--- src/rtl/barrel_arbiter_if.sv ---
// -----------------------------------------------------------------------------
// barrel_arbiter_if
// Bundles the requester-side and result-side handshakes of barrel_arbiter.
//   req_valid [N_REQ]     : requester i has a job
//   req_ready [N_REQ]     : requester i's job is accepted this cycle
//   req_data  [8*N_REQ]   : operand, slice [8i+7:8i] for requester i
//   req_amt   [3*N_REQ]   : shift amount 0..7 per requester
//   req_dir   [N_REQ]     : 0 = left, 1 = right
//   req_rot   [N_REQ]     : 1 = rotate, 0 = logical shift
//   out_valid / out_ready : result handshake
//   out_data  [8]         : shifted/rotated result
//   out_id    [ID_W]      : requester that produced out_data
// Modports: master = requesters + consumer, slave = arbiter.
// -----------------------------------------------------------------------------
interface barrel_arbiter_if #(
    parameter int unsigned N_REQ = 4,
    parameter int unsigned ID_W  = $clog2(N_REQ)
);
    logic [N_REQ-1:0]   req_valid;
    logic [N_REQ-1:0]   req_ready;
    logic [8*N_REQ-1:0] req_data;
    logic [3*N_REQ-1:0] req_amt;
    logic [N_REQ-1:0]   req_dir;
    logic [N_REQ-1:0]   req_rot;
    logic               out_valid;
    logic               out_ready;
    logic [7:0]         out_data;
    logic [ID_W-1:0]    out_id;

    modport master (
        output req_valid, req_data, req_amt, req_dir, req_rot, out_ready,
        input  req_ready, out_valid, out_data, out_id
    );

    modport slave (
        input  req_valid, req_data, req_amt, req_dir, req_rot, out_ready,
        output req_ready, out_valid, out_data, out_id
    );
endinterface

--- src/rtl/barrel_arbiter.sv ---
// -----------------------------------------------------------------------------
// barrel_arbiter
// Shares one 8-bit barrel shift/rotate datapath between N_REQ requesters.
// One job is granted per cycle and its result is registered, together with
// the winner's index, in a single-entry output register.
//   clk : clock, rising edge
//   rst : asynchronous, active-high reset
//   bus : barrel_arbiter_if.slave (requester jobs in, result out)
// Optional feature macro: BARREL_ARB_RR_EN
//   defined   -> round-robin grant starting at ptr
//   undefined -> fixed priority, lowest asserted index wins
// -----------------------------------------------------------------------------
module barrel_arbiter #(
    parameter int unsigned N_REQ = 4,
    localparam int unsigned ID_W = $clog2(N_REQ)
) (
    input logic              clk,
    input logic              rst,
    barrel_arbiter_if.slave  bus
);

    typedef enum logic {StEmpty, StFull} occ_e;

    occ_e            r_state;
    logic [7:0]      r_data;
    logic [ID_W-1:0] r_id;
`ifdef BARREL_ARB_RR_EN
    logic [ID_W-1:0] r_ptr;
`endif

    logic             w_any;
    logic             w_free;
    logic             w_accept;
    logic [N_REQ-1:0] w_gnt;
    logic [ID_W-1:0]  w_gnt_idx;
    logic [7:0]       w_op;
    logic [2:0]       w_amt;
    logic             w_dir;
    logic             w_rot;
    logic [15:0]      w_dbl_l;
    logic [15:0]      w_dbl_r;
    logic [7:0]       w_result;

    // Grant search: from ptr upward with wrap (round-robin) or from 0.
    always_comb begin
        int  idx;
        logic found;
        found     = 1'b0;
        idx       = 0;
        w_gnt_idx = '0;
        w_gnt     = '0;
        for (int k = 0; k < int'(N_REQ); k++) begin
`ifdef BARREL_ARB_RR_EN
            idx = int'(r_ptr) + k;
            if (idx >= int'(N_REQ)) idx = idx - int'(N_REQ);
`else
            idx = k;
`endif
            if (!found && bus.req_valid[idx]) begin
                found     = 1'b1;
                w_gnt_idx = ID_W'(idx);
            end
        end
        if (found) w_gnt[w_gnt_idx] = 1'b1;
    end

    assign w_any    = |bus.req_valid;
    assign w_free   = (r_state == StEmpty) || bus.out_ready;
    // Gating with rst keeps req_ready low throughout reset.
    assign w_accept = w_any && w_free && !rst;

    assign bus.req_ready = w_accept ? w_gnt : '0;

    // Shared datapath operating on the granted job.
    assign w_op  = bus.req_data[8*w_gnt_idx +: 8];
    assign w_amt = bus.req_amt[3*w_gnt_idx +: 3];
    assign w_dir = bus.req_dir[w_gnt_idx];
    assign w_rot = bus.req_rot[w_gnt_idx];

    // Rotates come from a doubled operand: the wrapped-around bits land in
    // the selected byte, and amt = 0 degenerates to a pass-through.
    assign w_dbl_l = {w_op, w_op} << w_amt;
    assign w_dbl_r = {w_op, w_op} >> w_amt;

    always_comb begin
        w_result = w_op;
        unique case ({w_dir, w_rot})
            2'b00:   w_result = w_op << w_amt;
            2'b01:   w_result = w_dbl_l[15:8];
            2'b10:   w_result = w_op >> w_amt;
            2'b11:   w_result = w_dbl_r[7:0];
            default: w_result = w_op;
        endcase
    end

    always_ff @(posedge clk or posedge rst) begin
        if (rst) begin
            r_state <= StEmpty;
            r_data  <= 8'h00;
            r_id    <= '0;
`ifdef BARREL_ARB_RR_EN
            r_ptr   <= '0;
`endif
        end else begin
            if (w_accept) begin
                r_state <= StFull;
                r_data  <= w_result;
                r_id    <= w_gnt_idx;
`ifdef BARREL_ARB_RR_EN
                r_ptr   <= (w_gnt_idx == ID_W'(N_REQ - 1)) ? '0 : w_gnt_idx + 1'b1;
`endif
            end else if (bus.out_ready) begin
                // Drain only: data and id keep their last values.
                r_state <= StEmpty;
            end
        end
    end

    assign bus.out_valid = (r_state == StFull);
    assign bus.out_data  = r_data;
    assign bus.out_id    = r_id;

endmodule
--- src/flat_wrapper.sv ---
// flat-port wrapper written by rule: the top's interface ports become plain ports
module barrel_arbiter_flat 
#(
    parameter int unsigned N_REQ = 4,
    localparam int unsigned ID_W = $clog2(N_REQ)
)
  (clk, rst, bus_req_valid, bus_req_data, bus_req_amt, bus_req_dir, bus_req_rot, bus_out_ready, bus_req_ready, bus_out_valid, bus_out_data, bus_out_id);
  barrel_arbiter_if #(.N_REQ(N_REQ)) bus_i ();
  input logic clk;
  input logic rst;
  input wire logic [$bits(bus_i.req_valid)-1:0] bus_req_valid;
  input wire logic [$bits(bus_i.req_data)-1:0] bus_req_data;
  input wire logic [$bits(bus_i.req_amt)-1:0] bus_req_amt;
  input wire logic [$bits(bus_i.req_dir)-1:0] bus_req_dir;
  input wire logic [$bits(bus_i.req_rot)-1:0] bus_req_rot;
  input wire logic [$bits(bus_i.out_ready)-1:0] bus_out_ready;
  output wire logic [$bits(bus_i.req_ready)-1:0] bus_req_ready;
  output wire logic [$bits(bus_i.out_valid)-1:0] bus_out_valid;
  output wire logic [$bits(bus_i.out_data)-1:0] bus_out_data;
  output wire logic [$bits(bus_i.out_id)-1:0] bus_out_id;
  assign bus_i.req_valid = bus_req_valid;
  assign bus_i.req_data = bus_req_data;
  assign bus_i.req_amt = bus_req_amt;
  assign bus_i.req_dir = bus_req_dir;
  assign bus_i.req_rot = bus_req_rot;
  assign bus_i.out_ready = bus_out_ready;
  assign bus_req_ready = bus_i.req_ready;
  assign bus_out_valid = bus_i.out_valid;
  assign bus_out_data = bus_i.out_data;
  assign bus_out_id = bus_i.out_id;
  barrel_arbiter #(.N_REQ(N_REQ)) u_core (.clk(clk), .rst(rst), .bus(bus_i));
endmodule
--- config.mk ---
export PLATFORM = ihp-sg13g2
export DESIGN_NAME = barrel_arbiter_flat
export DESIGN_NICKNAME = d
export VERILOG_FILES = /design/src/rtl/barrel_arbiter_if.sv /design/src/rtl/barrel_arbiter.sv /design/src/flat_wrapper.sv
export SDC_FILE = /design/constraint.sdc
export NUM_CORES = 1
export LEC_CHECK = 0
export BUFFER_PORTS_ARGS = -buffer_cell sg13g2_buf_2
export CORE_AREA = 18 18 98 101
export CTS_CLUSTER_SIZE = 8
export DETAILED_ROUTE_END_ITERATION = 10
export DIE_AREA = 0 0 116 119
export GPL_TIMING_DRIVEN = 0
export PLACE_DENSITY_LB_ADDON = 0.05
export SLEW_MARGIN = 20
export SYNTH_ARGS = -nofsm -noshare
export SYNTH_HDL_FRONTEND = slang
export SYNTH_SLANG_ARGS = --single-unit
--- constraint.sdc ---
create_clock -name clk -period 1.5 [get_ports clk]
set_input_delay 0.075 -clock clk [delete_from_list [all_inputs] [get_ports clk]]
set_output_delay 0.075 -clock clk [all_outputs]
set_load 0.03 [all_outputs]
* Word-level counts from Yosys, hierarchy flattened
Index checks and enable logic that the tools add are counted.
** Operators by class
- Multipliers :: 1
- Magnitude comparators :: 2
- Equal/unequal tests :: 3
- Shifts and indexed selects :: 6
- Multiplexer cells :: 18
- Bitwise operators :: 1
- Reductions and logical operators :: 14
** Operator list (number)
- 8-bit case mux with 4 select lines :: 1
- 32-bit by 6-bit indexed part select with 8-bit output :: 1
- 16-bit by 3-bit left shift with 16-bit output :: 1
- 16-bit by 3-bit right shift with 8-bit output :: 1
- 12-bit by 5-bit indexed part select with 3-bit output :: 1
- 1-bit two-way mux :: 10
- 4-bit two-way mux :: 2
- 8-bit by 3-bit left shift with 8-bit output :: 1
- 8-bit by 3-bit right shift with 8-bit output :: 1
- 1-bit logical AND :: 6
- 1-bit binary-select mux with 2-bit select :: 2
- 2-bit == test (second input constant) :: 2
- 1-bit zero test :: 4
- 2-bit by 2-bit multiplier with 4-bit output (first input constant) :: 1
- 2-bit two-way mux :: 2
- 4-bit OR reduction :: 1
- 2-bit by 3-bit less-than comparator with 1-bit output (second input constant) :: 1
- 1-bit demux with 2-bit select :: 1
- 2-bit by 1-bit == test with 1-bit output (second input constant) :: 1
- 2-bit by 1-bit >= comparator with 1-bit output (second input constant) :: 1
- 2-bit zero test :: 1
- 2-bit nonzero test :: 1
- 1-bit logical OR :: 1
- 1-bit inverter :: 1
** Storage, ports and cells
- Register bits :: 11
- Input port bits :: 59

* Longest topological paths before layout
Gate-level depths: netlist (run 1).
- Depth after elaboration :: 16
- Depth in mapped cells :: 11
- Gate-level depth less buffers :: 8

* Worst setup path after synthesis (run 1)
No wires, ideal clock.
- Path type :: input-to-reg
- Start point :: input port bus_req_valid[1]
- End point :: register u_core.r_data[3], in the netlist u_core.bus.out_data[3]
- Library setup time :: 138 ps
- Arrival :: 1203 ps
- Data required time :: 1362 ps
- Slack :: 159 ps
- Cell stages on the path :: 8
- Buffers on the path :: 2
- Cells stage by stage :: buf_4 -> nor2_1 -> a21o_1 -> a221oi_1 -> buf_2 -> mux4_1 -> mux2_1 -> a221oi_1
** Between the ends
- Cells in the longest elaborated chain, start to end :: 12
** RTL lines
- from (decl) :: line flat_wrapper.sv:11 : input wire logic [$bits(bus_i.req_valid)-1:0] bus_req_valid;
- 1-bit logical AND :: line barrel_arbiter.sv:59 : if (!found && bus.req_valid[idx]) begin
- 1-bit two-way mux :: line barrel_arbiter.sv:59
- 1-bit zero test :: line barrel_arbiter.sv:59
- 1-bit logical AND :: line barrel_arbiter.sv:59
- 1-bit two-way mux :: line barrel_arbiter.sv:59
- 1-bit zero test :: line barrel_arbiter.sv:59
- 1-bit logical AND :: line barrel_arbiter.sv:59
- 2-bit two-way mux :: line barrel_arbiter.sv:59
- 2-bit by 2-bit multiplier with 4-bit output, or another cell as far along :: line barrel_arbiter.sv:76 : assign w_amt = bus.req_amt[3*w_gnt_idx +: 3];
- 12-bit by 5-bit indexed part select with 3-bit output, or another cell as far along :: line barrel_arbiter.sv:76
- 16-bit by 3-bit right shift with 8-bit output, or another cell as far along :: line barrel_arbiter.sv:83 : assign w_dbl_r = {w_op, w_op} >> w_amt;
- 8-bit case mux with 4 select lines :: line barrel_arbiter.sv:87 : unique case ({w_dir, w_rot})
- to (signal assigned) :: line barrel_arbiter.sv:107 : r_data <= w_result;
- to (decl) :: line barrel_arbiter.sv:25 : logic [7:0] r_data;
Parallel ways exist; a longest one is shown, timed or not. The select of a mux whose other input is x is not followed.
A chain may end at the register's enable or synchronous reset.

* Final worst setup path (run 1)
- Start point :: input port bus_req_valid[3]
- End point :: register u_core.r_id[0], in the netlist u_core.bus.out_id[0]
** Between the ends
- Cells in the longest elaborated chain, start to end :: 3
** RTL lines
- 4-bit OR reduction :: line barrel_arbiter.sv:67 : assign w_any = |bus.req_valid;
- 1-bit logical AND (2 in series) :: line barrel_arbiter.sv:70 : assign w_accept = w_any && w_free && !rst;
- to (signal assigned) :: line barrel_arbiter.sv:108 : r_id <= w_gnt_idx;
- to (decl) :: line barrel_arbiter.sv:26 : logic [ID_W-1:0] r_id;
Parallel ways exist; a longest one is shown, timed or not.

==> summary.md, run 1 <==
| Metric | Value |
|---|---|
| Post-route setup slack | -0.00773 ns |
| Mapped cell area | 3180 µm² |
| Final setup fails | 1 |
| Crit. Startpoint | bus_req_valid[3] |
| Io pins | 74 |
| Share of cells above drive strength 1 | between 30% and 40% |
| Hold wc startpoint | bus_out_ready |
| Pin count of the biggest net entering global routing | 9 |
| Synth top area cells | dfrbpq_1 17%, mux4_1 13%, a221oi_1 9.6%, nor2_1 8.0%, o21ai_1 6.0% |
| Power Density | just under 300 nW/µm² |
| Final WL | just over 9000 µm |
| Hold_ws | about 0.13 ns |
| # rows | 21 |
| Footprint of the multi-input gates | 2240 µm² |
| Maxcap violations | 0 |
| Failing checks | negative setup slack |
| Clock sink total | 11 |
| CTS root buffer | buf_4 |
| Vias post-DR | between 2000 and 2500 |
| Placer Congestion | 0.536 |
| CTS Buffer Depth | 2 |
| Max-fanout violation count | 0 |
| CTS tree | done |
| Critical Path Source Type | primary input |
| Synth unique cells | 29 |
| Outcome | finished with violations |
| DP Wirelength | a little over 7000 µm |
| # Taps | 0 |
| Gate power share | a little over half |
| Core region area | around 6300 µm² |
| Reg clk slew, reported paths | approximately 0.040 ns |
| Hold Violations, Final | 0 |
| Syn-to-layout area delta | 42.8% |
| Iter 0 DRT Violations | ~160 |
| # hold bufs at CTS | 0 |
| Routed Antenna Nets | 0 |
| # fillers | between 300 and 400 |
| Worst Clk Skew | a little over 0.003 ns |
| Die Y-Extent | ~120 µm |
| CP Class | primary input to flip-flop |
| Sw power | about 0.43 mW |
| Slew @ Worst Pin | ~0.3 ns |
| CP required | 1.54 ns |
| Global-route wire length before repair | around 14000 µm |
| Die area | approximately 14000 µm² |
| Post-placement setup slack | -0.563 ns |
| #FFs+latches synth | 11 |
| Syn nets | about 320 |
| Cells after synthesis | about 260 |
| Fin crit period | around 1.5 ns |
| Leading area contributor after synthesis | dfrbpq_1 |
| Worst reg2reg startpoint | u_core.bus.out_valid |
| Crit share post-route | 101% |
| Critical path arrival | between 1.5 and 2 ns |
| Clock Latency Late Sink | ~0.17 ns |
| WL/cell | 23.7 µm |
| First drt pass iteration count | 4 |
| Number of antenna violations at the first check in global routing | 0 |
| Inserted Diodes | 0 |
| Post-Layout Inst Area | 4540 µm² |
| Max-slew headroom | 88.0% |
| Synth top area share | between 10% and 20% |
| Unrepaired setup endpoints after global routing | true |
| Port buffer count | between 70 and 80 |
| Sequential Area | ~540 µm² |
| H-tree depth | 1 |
| Critical path capture point type | flip-flop |
| Non-Filler Instances | slightly below 400 |
| Worst vdd ir | approximately 5.3 mV |
| Grt ovf | 0 |
| Inserted Clock Buffers | 3 |
| Die extent in x | around 120 µm |
| Peak Freq | about 0.66 GHz |
| Count leader, synth | nor2_1 |
| Share of power burned in registers | a little under two fifths |
| Global Route Usage Sum | 8.54% |
| HP Class | primary input to flip-flop |
| Number of global-route vias before repair | 2152 |
| Remaining DRCs | 0 |
| Power share of the clock group | roughly a tenth |
| Ys Warns | 1 |
| Pleak | 140 nW |
| Commonest cells post-synth | 35 x nor2_1, 34 x inv_1, 21 x a221oi_1, 21 x o21ai_1, 15 x a21oi_1 |
| Dpl cell area | approximately 4000 µm² |
| Crit Path Max Fanout | 5 |
| Initial cell density of the core | between 50% and 60% |
| Register area share after synthesis | about 17% |
| Syn avg cell area | around 12 µm² |
| Placed cells | 350 |
| P_int | a little under 0.9 mW |
| Vias per cell | 5.83 |
| Primary FF master, synth | dfrbpq_1 |
| Layout net count | 453 |
| Sw frac | between 30% and 40% |
| Fin. max-slew vios | 0 |
-- layer usage --
metal | vias up | GRT usage, % | wire, µm
Metal5 | - | 0 | 0
Metal1 | 1210 | - | -
Metal2 | 999 | 23.8 | 5160
Metal4 | 0 | 0 | 371
Metal3 | 84 | 12.1 | 3780
-- through the flow --
step	total power, mW	TNS, ns	util, %
after floorplan	0.898	0	-
final	1.31	-0.00773	71.7
after detailed placement	1.10	-3.95	63.1
after global routing	1.38	-0.165	71.7
after global placement	1.07	-1.13	60.6
after CTS	1.25	0	65.4
-- sequential cells by signal, indices dropped and copies added (netlist names) --
register,cells
u_core.bus.out_data,8
u_core.bus.out_id,2
u_core.bus.out_valid,1
-- final cells by class --
type | instances | share of cell area, %
Buffer | 22 | 5.80
Clock buffer | 3 | 0.960
Clock inverter | 1 | 0.120
Inverter | 34 | 4.08
Multi-Input combinational cell | 189 | 49.5
Sequential cell | 11 | 11.9
Timing Repair Buffer | 133 | 27.7
-- cells in the final DEF, fill, tap and decap left out, types with 8 or more instances in the layout --
cell type and count:
buf_2 88, inv_1 35, nand2_1 8, nor2_1 33, buf_1 49, a22oi_1 8
a21o_1 13, buf_4 12, buf_8 8, nand2b_1 11, o21ai_1 21, dfrbpq_1 11
mux4_1 11, a21oi_1 14, nor3_1 10, a221oi_1 21
-- cells by family after synthesis --
logic type	after synthesis	share of synthesized area, %
mux	16	16.0
buf+inv	56	13.4
simple gates	95	25.8
compound gates	78	27.8
flops	11	17.0
-- power by group through the flow --
stage	Clock [mW]	Combinational, mW	Sequential (mW)
6_report	0.134	0.688	0.490
5_1_grt	0.147	0.742	0.495
4_1_cts	0.136	0.624	0.490
3_5_place_dp	0	0.604	0.494
3_3_place_gp	0	0.579	0.492
2_1_floorplan	0	0.346	0.552
-- worst paths after layout --
path | endpoint | slack, ns | depth (start not counted)
max | u_core.bus.out_id[0] | -0.008 | 20
min | u_core.bus.out_valid | 0.13 | 3
min reg2reg | u_core.bus.out_id[0] | 0.29 | 2
max reg2reg | u_core.bus.out_data[2] | 0.39 | 7
max in group asynchronous | u_core.bus.out_data[1] | 1.02 | 3
min in group asynchronous | u_core.bus.out_data[6] | 0.19 | 2
-- timing repair --
| action | in CTS | in global routing |
|---|---|---|
| pin swaps | 5 | 22 |
| resized for setup | 18 | 25 |
| setup buffers | 6 | 33 |
| endpoints found under the setup margin | 8 | 8 |
-- critical path: stages --
cell,delay (ns)
buf_2,0.09
nor2b_2,0.15
buf_1,0.09
buf_1,0.06
buf_1,0.06
buf_1,0.07
buf_1,0.07
buf_1,0.06
buf_1,0.07
buf_1,0.08
buf_1,0.07
buf_1,0.06
buf_1,0.07
buf_1,0.06
buf_1,0.06
buf_1,0.07
buf_1,0.08
buf_1,0.08
o21ai_1,0.06
o21ai_1,0.08
No activity file was read; power rests on OpenSTA's default activity.
==> run 2, diff against run 1 <==
--- a/config.mk
+++ b/config.mk
@@ -9,2 +9,3 @@
 export CORE_AREA = 18 18 98 101
+export CTS_BUF_LIST = sg13g2_buf_8
 export CTS_CLUSTER_SIZE = 8
--- a/constraint.sdc
+++ b/constraint.sdc
@@ -3,2 +3,2 @@
 set_output_delay 0.075 -clock clk [all_outputs]
-set_load 0.03 [all_outputs]
+set_load 0.01 [all_outputs]
==> summary.md, run 2 (synthesis results as in run 1) <==
| Metric | Value |
|---|---|
| Peak Freq | around 0.67 GHz |
| Worst Clk Skew | around 0.00076 ns |
| Inserted Clock Buffers | 3 |
| Unrepaired setup endpoints after global routing | true |
| Number of antenna violations at the first check in global routing | 0 |
| Remaining DRCs | 0 |
| Fin crit period | between 1 and 1.5 ns |
| Final setup fails | 0 |
| # Taps | 0 |
| WL/cell | roughly 25 µm |
| CTS tree | done |
| Fin. max-slew vios | 0 |
| Share of cells above drive strength 1 | 30.8% |
| Core region area | 6330 µm² |
| Placer Congestion | roughly 0.54 |
| # fillers | 311 |
| Vias per cell | 6.19 |
| Max-slew headroom | a little under 90% |
| Hold Violations, Final | 0 |
| Pwr Total | ~1.4 mW |
| Critical path capture point type | flip-flop |
| Post-Layout Inst Area | 4760 µm² |
| Layout net count | around 460 |
| CP required | 1.50 ns |
| Post-placement setup slack | -0.563 ns |
| CP Cell Sequence | buf_16, buf_16, nor2b_2, buf_1, buf_1, buf_1, buf_1, buf_1, buf_1, buf_1, buf_1, buf_1, buf_1, buf_1, buf_1, buf_1, buf_1, buf_1, buf_1, o21ai_1, o21ai_1 |
| Max FFs per register | 8 |
| Routed Antenna Nets | 0 |
| Die extent in x | roughly 120 µm |
| Global-route wire length before repair | ~14000 µm |
| Inserted Diodes | 0 |
| CP Class | primary input to flip-flop |
| HP Class | primary input to flip-flop |
| Initial cell density of the core | 50.2% |
| Iter 0 DRT Violations | 181 |
| H-tree depth | 1 |
| Syn-to-layout area delta | 49.9% |
| Max-fanout violation count | 0 |
| Crit Path Max Fanout | 5 |
| Clock Latency Late Sink | 0.12 ns |
| Most frequent cells in the layout | 82 x buf_2, 50 x buf_1, 35 x inv_1 |
| Port buffer count | 72 |
| Slowest stage delay, CP | 0.08 ns |
| Number of global-route vias before repair | approximately 2200 |
| Pin count of the biggest net entering global routing | 9 |
| Critical Path Source Type | primary input |
| First drt pass iteration count | 4 |
| Clock sink total | 11 |
| Die area | roughly 14000 µm² |
| CTS root buffer | buf_8 |
| DP Wirelength | between 7000 and 8000 µm |
| Final WL | 9710 µm |
| Most used cell, CP | buf_1 |
| Reg clk slew, reported paths | 0.03 ns |
| Worst vdd ir | about 3 mV |
| Dpl cell area | 3990 µm² |
| CTS Buffer Depth | 2 |
| Global Route Usage Sum | around 8.5% |
| Highest-delay cell along the critical path | nor2b_2 |
| Io pins | 74 |
| Power Density | 290 nW/µm² |
| Vias post-DR | about 2500 |
| Slew @ Worst Pin | approximately 0.30 ns |
| Critical path arrival | 1.49 ns |
| Die Y-Extent | between 100 and 150 µm |
| # hold bufs at CTS | 0 |
| Post-route setup slack | around 0.0082 ns |
| # rows | 21 |
| Grt ovf | 0 |
| Outcome | finished, final reports clean |
| Footprint of the multi-input gates | between 2000 and 2500 µm² |
| Pleak | around 140 nW |
| Most common cell after layout, fill and taps aside | buf_2 |
| Sequential Area | 539 µm² |
| Maxcap violations | 0 |
| Crit share post-route | approximately 99% |
## run 2: changes by cell type in the layout (fill, tap and decap cells not counted), sizes merged
cell | previous run | this run
buf | 158 | 161
## run 2: final cells by class
type                            instances  share of cell area (%)
Buffer                                 21                    5.71
Clock buffer                            3                    1.49
Clock inverter                          1                   0.114
Inverter                               34                    3.89
Multi-Input combinational cell        189                    47.4
Sequential cell                        11                    11.3
Timing Repair Buffer                  137                    30.1
## run 2: final timing paths
check / from / endpoint / slack, ns / depth (start not counted)
worst min register to register: u_core.bus.out_id[0] / u_core.bus.out_id[0] / 0.29 / 2
max in group asynchronous: rst / u_core.bus.out_data[1] / 0.97 / 3
worst max register to register: u_core.bus.out_valid / u_core.bus.out_data[2] / 0.42 / 7
min in group asynchronous: rst / u_core.bus.out_data[6] / 0.24 / 2
worst max-delay path: bus_req_valid[2] / u_core.bus.out_id[0] / 0.008 / 21
worst min-delay path: bus_out_ready / u_core.bus.out_valid / 0.18 / 3
## run 2: what timing repair did
item	4_1_cts	5_1_grt
pin swaps	6	25
gates cloned	0	0
setup buffers	6	37
endpoints found under the setup margin	8	8
resized for setup	22	44
## run 2: critical path: cells and delay by family
kind	cells	cell delay, ns
AOI/OAI and AO/OA	2	0.14
buffers and inverters	18	1.17
and+or+nand+nor	1	0.08
## run 2: power breakdown
group	switching, mW	internal (mW)
Sequential	0.0176	0.473
Combinational	0.312	0.361
Clock	0.0663	0.149
Total	0.395	0.984
## run 2: per-stage QoR
| stage | TNS (ns) | cells | hold WS (ns) | utilization [%] |
|---|---|---|---|---|
| floorplan | 0 | 256 | 0.213 | - |
| global placement | -1.13 | 328 | 0.272 | 60.6 |
| detailed placement | -3.95 | 350 | 0.276 | 63.1 |
| CTS | -0.0110 | 360 | 0.180 | 66.3 |
| global route | -0.418 | 396 | 0.198 | 75.3 |
| finish | 0 | 396 | 0.179 | 75.3 |
## run 2: routing by layer
| layer | GRT usage (%) | wire length, µm | vias to the layer above | share of wire (%) |
|---|---|---|---|---|
| Metal5 | 0 | 0 | - | 0 |
| Metal1 | - | - | 1214 | - |
| Metal4 | 0 | 793 | 0 | 8.2 |
| Metal2 | 23.8 | 4980 | 1090 | 51 |
| Metal3 | 12.1 | 3940 | 147 | 41 |
==> run 3, diff against run 2 <==
Settings changed: GPL_TIMING_DRIVEN 0 to unset.
==> summary.md, run 3 (synthesis results as in run 1) <==
| Metric | Value |
|---|---|
| Final setup fails | 0 |
| CP required | between 1 and 1.5 ns |
| # rows | 21 |
| Die Y-Extent | ~120 µm |
| FF-to-FF setup slack | between 0.4 and 0.5 ns |
| CP Capture Point | u_core.bus.out_data[3] |
| Number of global-route vias before repair | around 2100 |
| Pleak | approximately 160 nW |
| H-tree depth | 1 |
| Placed cells | approximately 350 |
| DP Wirelength | 6950 µm |
| Worst reg2reg startpoint | u_core.bus.out_valid |
| R2R depth | 6 |
| Grt ovf | 0 |
| Worst vdd ir | 3.12 mV |
| # hold bufs at CTS | 0 |
| Crit. Startpoint | bus_req_valid[3] |
| Hold Path Depth | 3 |
| Maxcap violations | 0 |
| Vias per cell | 5.76 |
| Max-fanout violation count | 0 |
| Post-placement setup slack | -0.0253 ns |
| Inserted Clock Buffers | 3 |
| Core region area | 6330 µm² |
| Iter 0 DRT Violations | 116 |
| Inserted Diodes | 0 |
| Critical path capture point type | flip-flop |
| Unrepaired setup endpoints after global routing | true |
| CTS root buffer | buf_8 |
| Global Route Usage Sum | around 8% |
| Vias post-DR | a little over 2000 |
| Pwr Total | approximately 1.3 mW |
| Critical Path Source Type | primary input |
| Slew @ Worst Pin | between 0.2 and 0.25 ns |
| Post-route setup slack | a little under 0.1 ns |
| Final Util | around two thirds |
| Initial cell density of the core | around 50% |
| Worst Clk Skew | 0.000831 ns |
| Layout net count | roughly 420 |
| HP Class | primary input to flip-flop |
| First drt pass iteration count | 4 |
| Crit Path Max Fanout | 8 |
| Reg clk slew, reported paths | ~0.02 ns |
| Max FFs per register | 8 |
| Final WL | about 7900 µm |
| Clock Latency Late Sink | between 0.1 and 0.15 ns |
| Fin crit period | 1.40 ns |
| Share of cells above drive strength 1 | about 27% |
| Outcome | finished, final reports clean |
| CTS Buffer Depth | 2 |
| Crit share post-route | between 90% and 100% |
| Most common cell after layout, fill and taps aside | buf_2 |
| Die area | around 14000 µm² |
| Io pins | between 70 and 80 |
| Remaining DRCs | 0 |
| Critical path arrival | about 1.4 ns |
| Peak Freq | 0.714 GHz |
| Pin count of the biggest net entering global routing | 9 |
| Max-slew headroom | approximately 91% |
| Number of antenna violations at the first check in global routing | 0 |
| RR Endpoint | u_core.bus.out_data[2] |
| CTS tree | done |
| Non-Filler Instances | about 360 |
| Syn-to-layout area delta | 31.3% |
| Hold Violations, Final | 0 |
| Most frequent cells in the layout | 80 x buf_2, 35 x inv_1, 35 x nor2_1 |
| Routed Antenna Nets | 0 |
| Global-route wire length before repair | ~13000 µm |
| Port buffer count | 73 |
| Placer Congestion | between 0.5 and 0.6 |
| CP Class | primary input to flip-flop |
| Clock sink total | 11 |
| Die extent in x | 116 µm |
| WL/cell | around 22 µm |
| # Taps | 0 |
| Power Density | just over 300 nW/µm² |
| Fin. max-slew vios | 0 |
-- run 3: how the worst min path moves through the flow --
stage | start | endpoint | slack [ns]
final | bus_out_ready | u_core.bus.out_valid | 0.17
after global routing | bus_out_ready | u_core.bus.out_valid | 0.18
after CTS | bus_out_ready | u_core.bus.out_valid | 0.16
after detailed placement | u_core.bus.out_id[0] | u_core.bus.out_id[0] | 0.28
after global placement | u_core.bus.out_id[0] | u_core.bus.out_id[0] | 0.27
after floorplan | rst | u_core.bus.out_valid | 0.21
-- run 3: layout make-up --
class	instances	area [µm²]
Fill cell	347	2150
Clock inverter	1	5.44
Multi-Input combinational cell	189	2220
Timing Repair Buffer	121	1150
Inverter	34	185
Sequential cell	11	539
Clock buffer	3	70.8
-- run 3: worst max-delay path, cell delays in order --
cell	delay, ns
buf_2	0.08
nor2b_2	0.20
a221oi_1	0.11
o21ai_1	0.20
buf_8	0.14
buf_8	0.09
buf_1	0.09
mux4_1	0.14
nor2_1	0.06
nor2_1	0.04
a221oi_1	0.15
-- run 3: timing repair --
item / 4_1_cts / 5_1_grt
setup buffers: 0 / 2
gates resized for setup: 0 / 6
endpoints found under the setup margin: 0 / 6
-- run 3: power breakdown --
part,internal [mW],switching (mW)
combinational,0.299,0.274
clock,0.149,0.0656
sequential,0.473,0.0182
-- run 3: metrics by stage --
stage               cell area [µm²]  hold slack, ns    TNS, ns
finish                         4170           0.166          0
CTS                            4140           0.165          0
global route                   4170           0.184   -0.00733
global placement               4060           0.270  -0.000331
floorplan                      3180           0.213          0
detailed placement             4060           0.278    -0.0430
-- run 3: metal layers --
| metal | share of wire (%) | vias up | GRT usage [%] | wire length (µm) |
|---|---|---|---|---|
| Metal1 | - | 1141 | - | - |
| Metal2 | 57 | 891 | 21.4 | 4520 |
| Metal3 | 42 | 35 | 11.4 | 3330 |
| Metal4 | 1.2 | 0 | 0 | 97 |
| Metal5 | 0 | - | 0 | 0 |
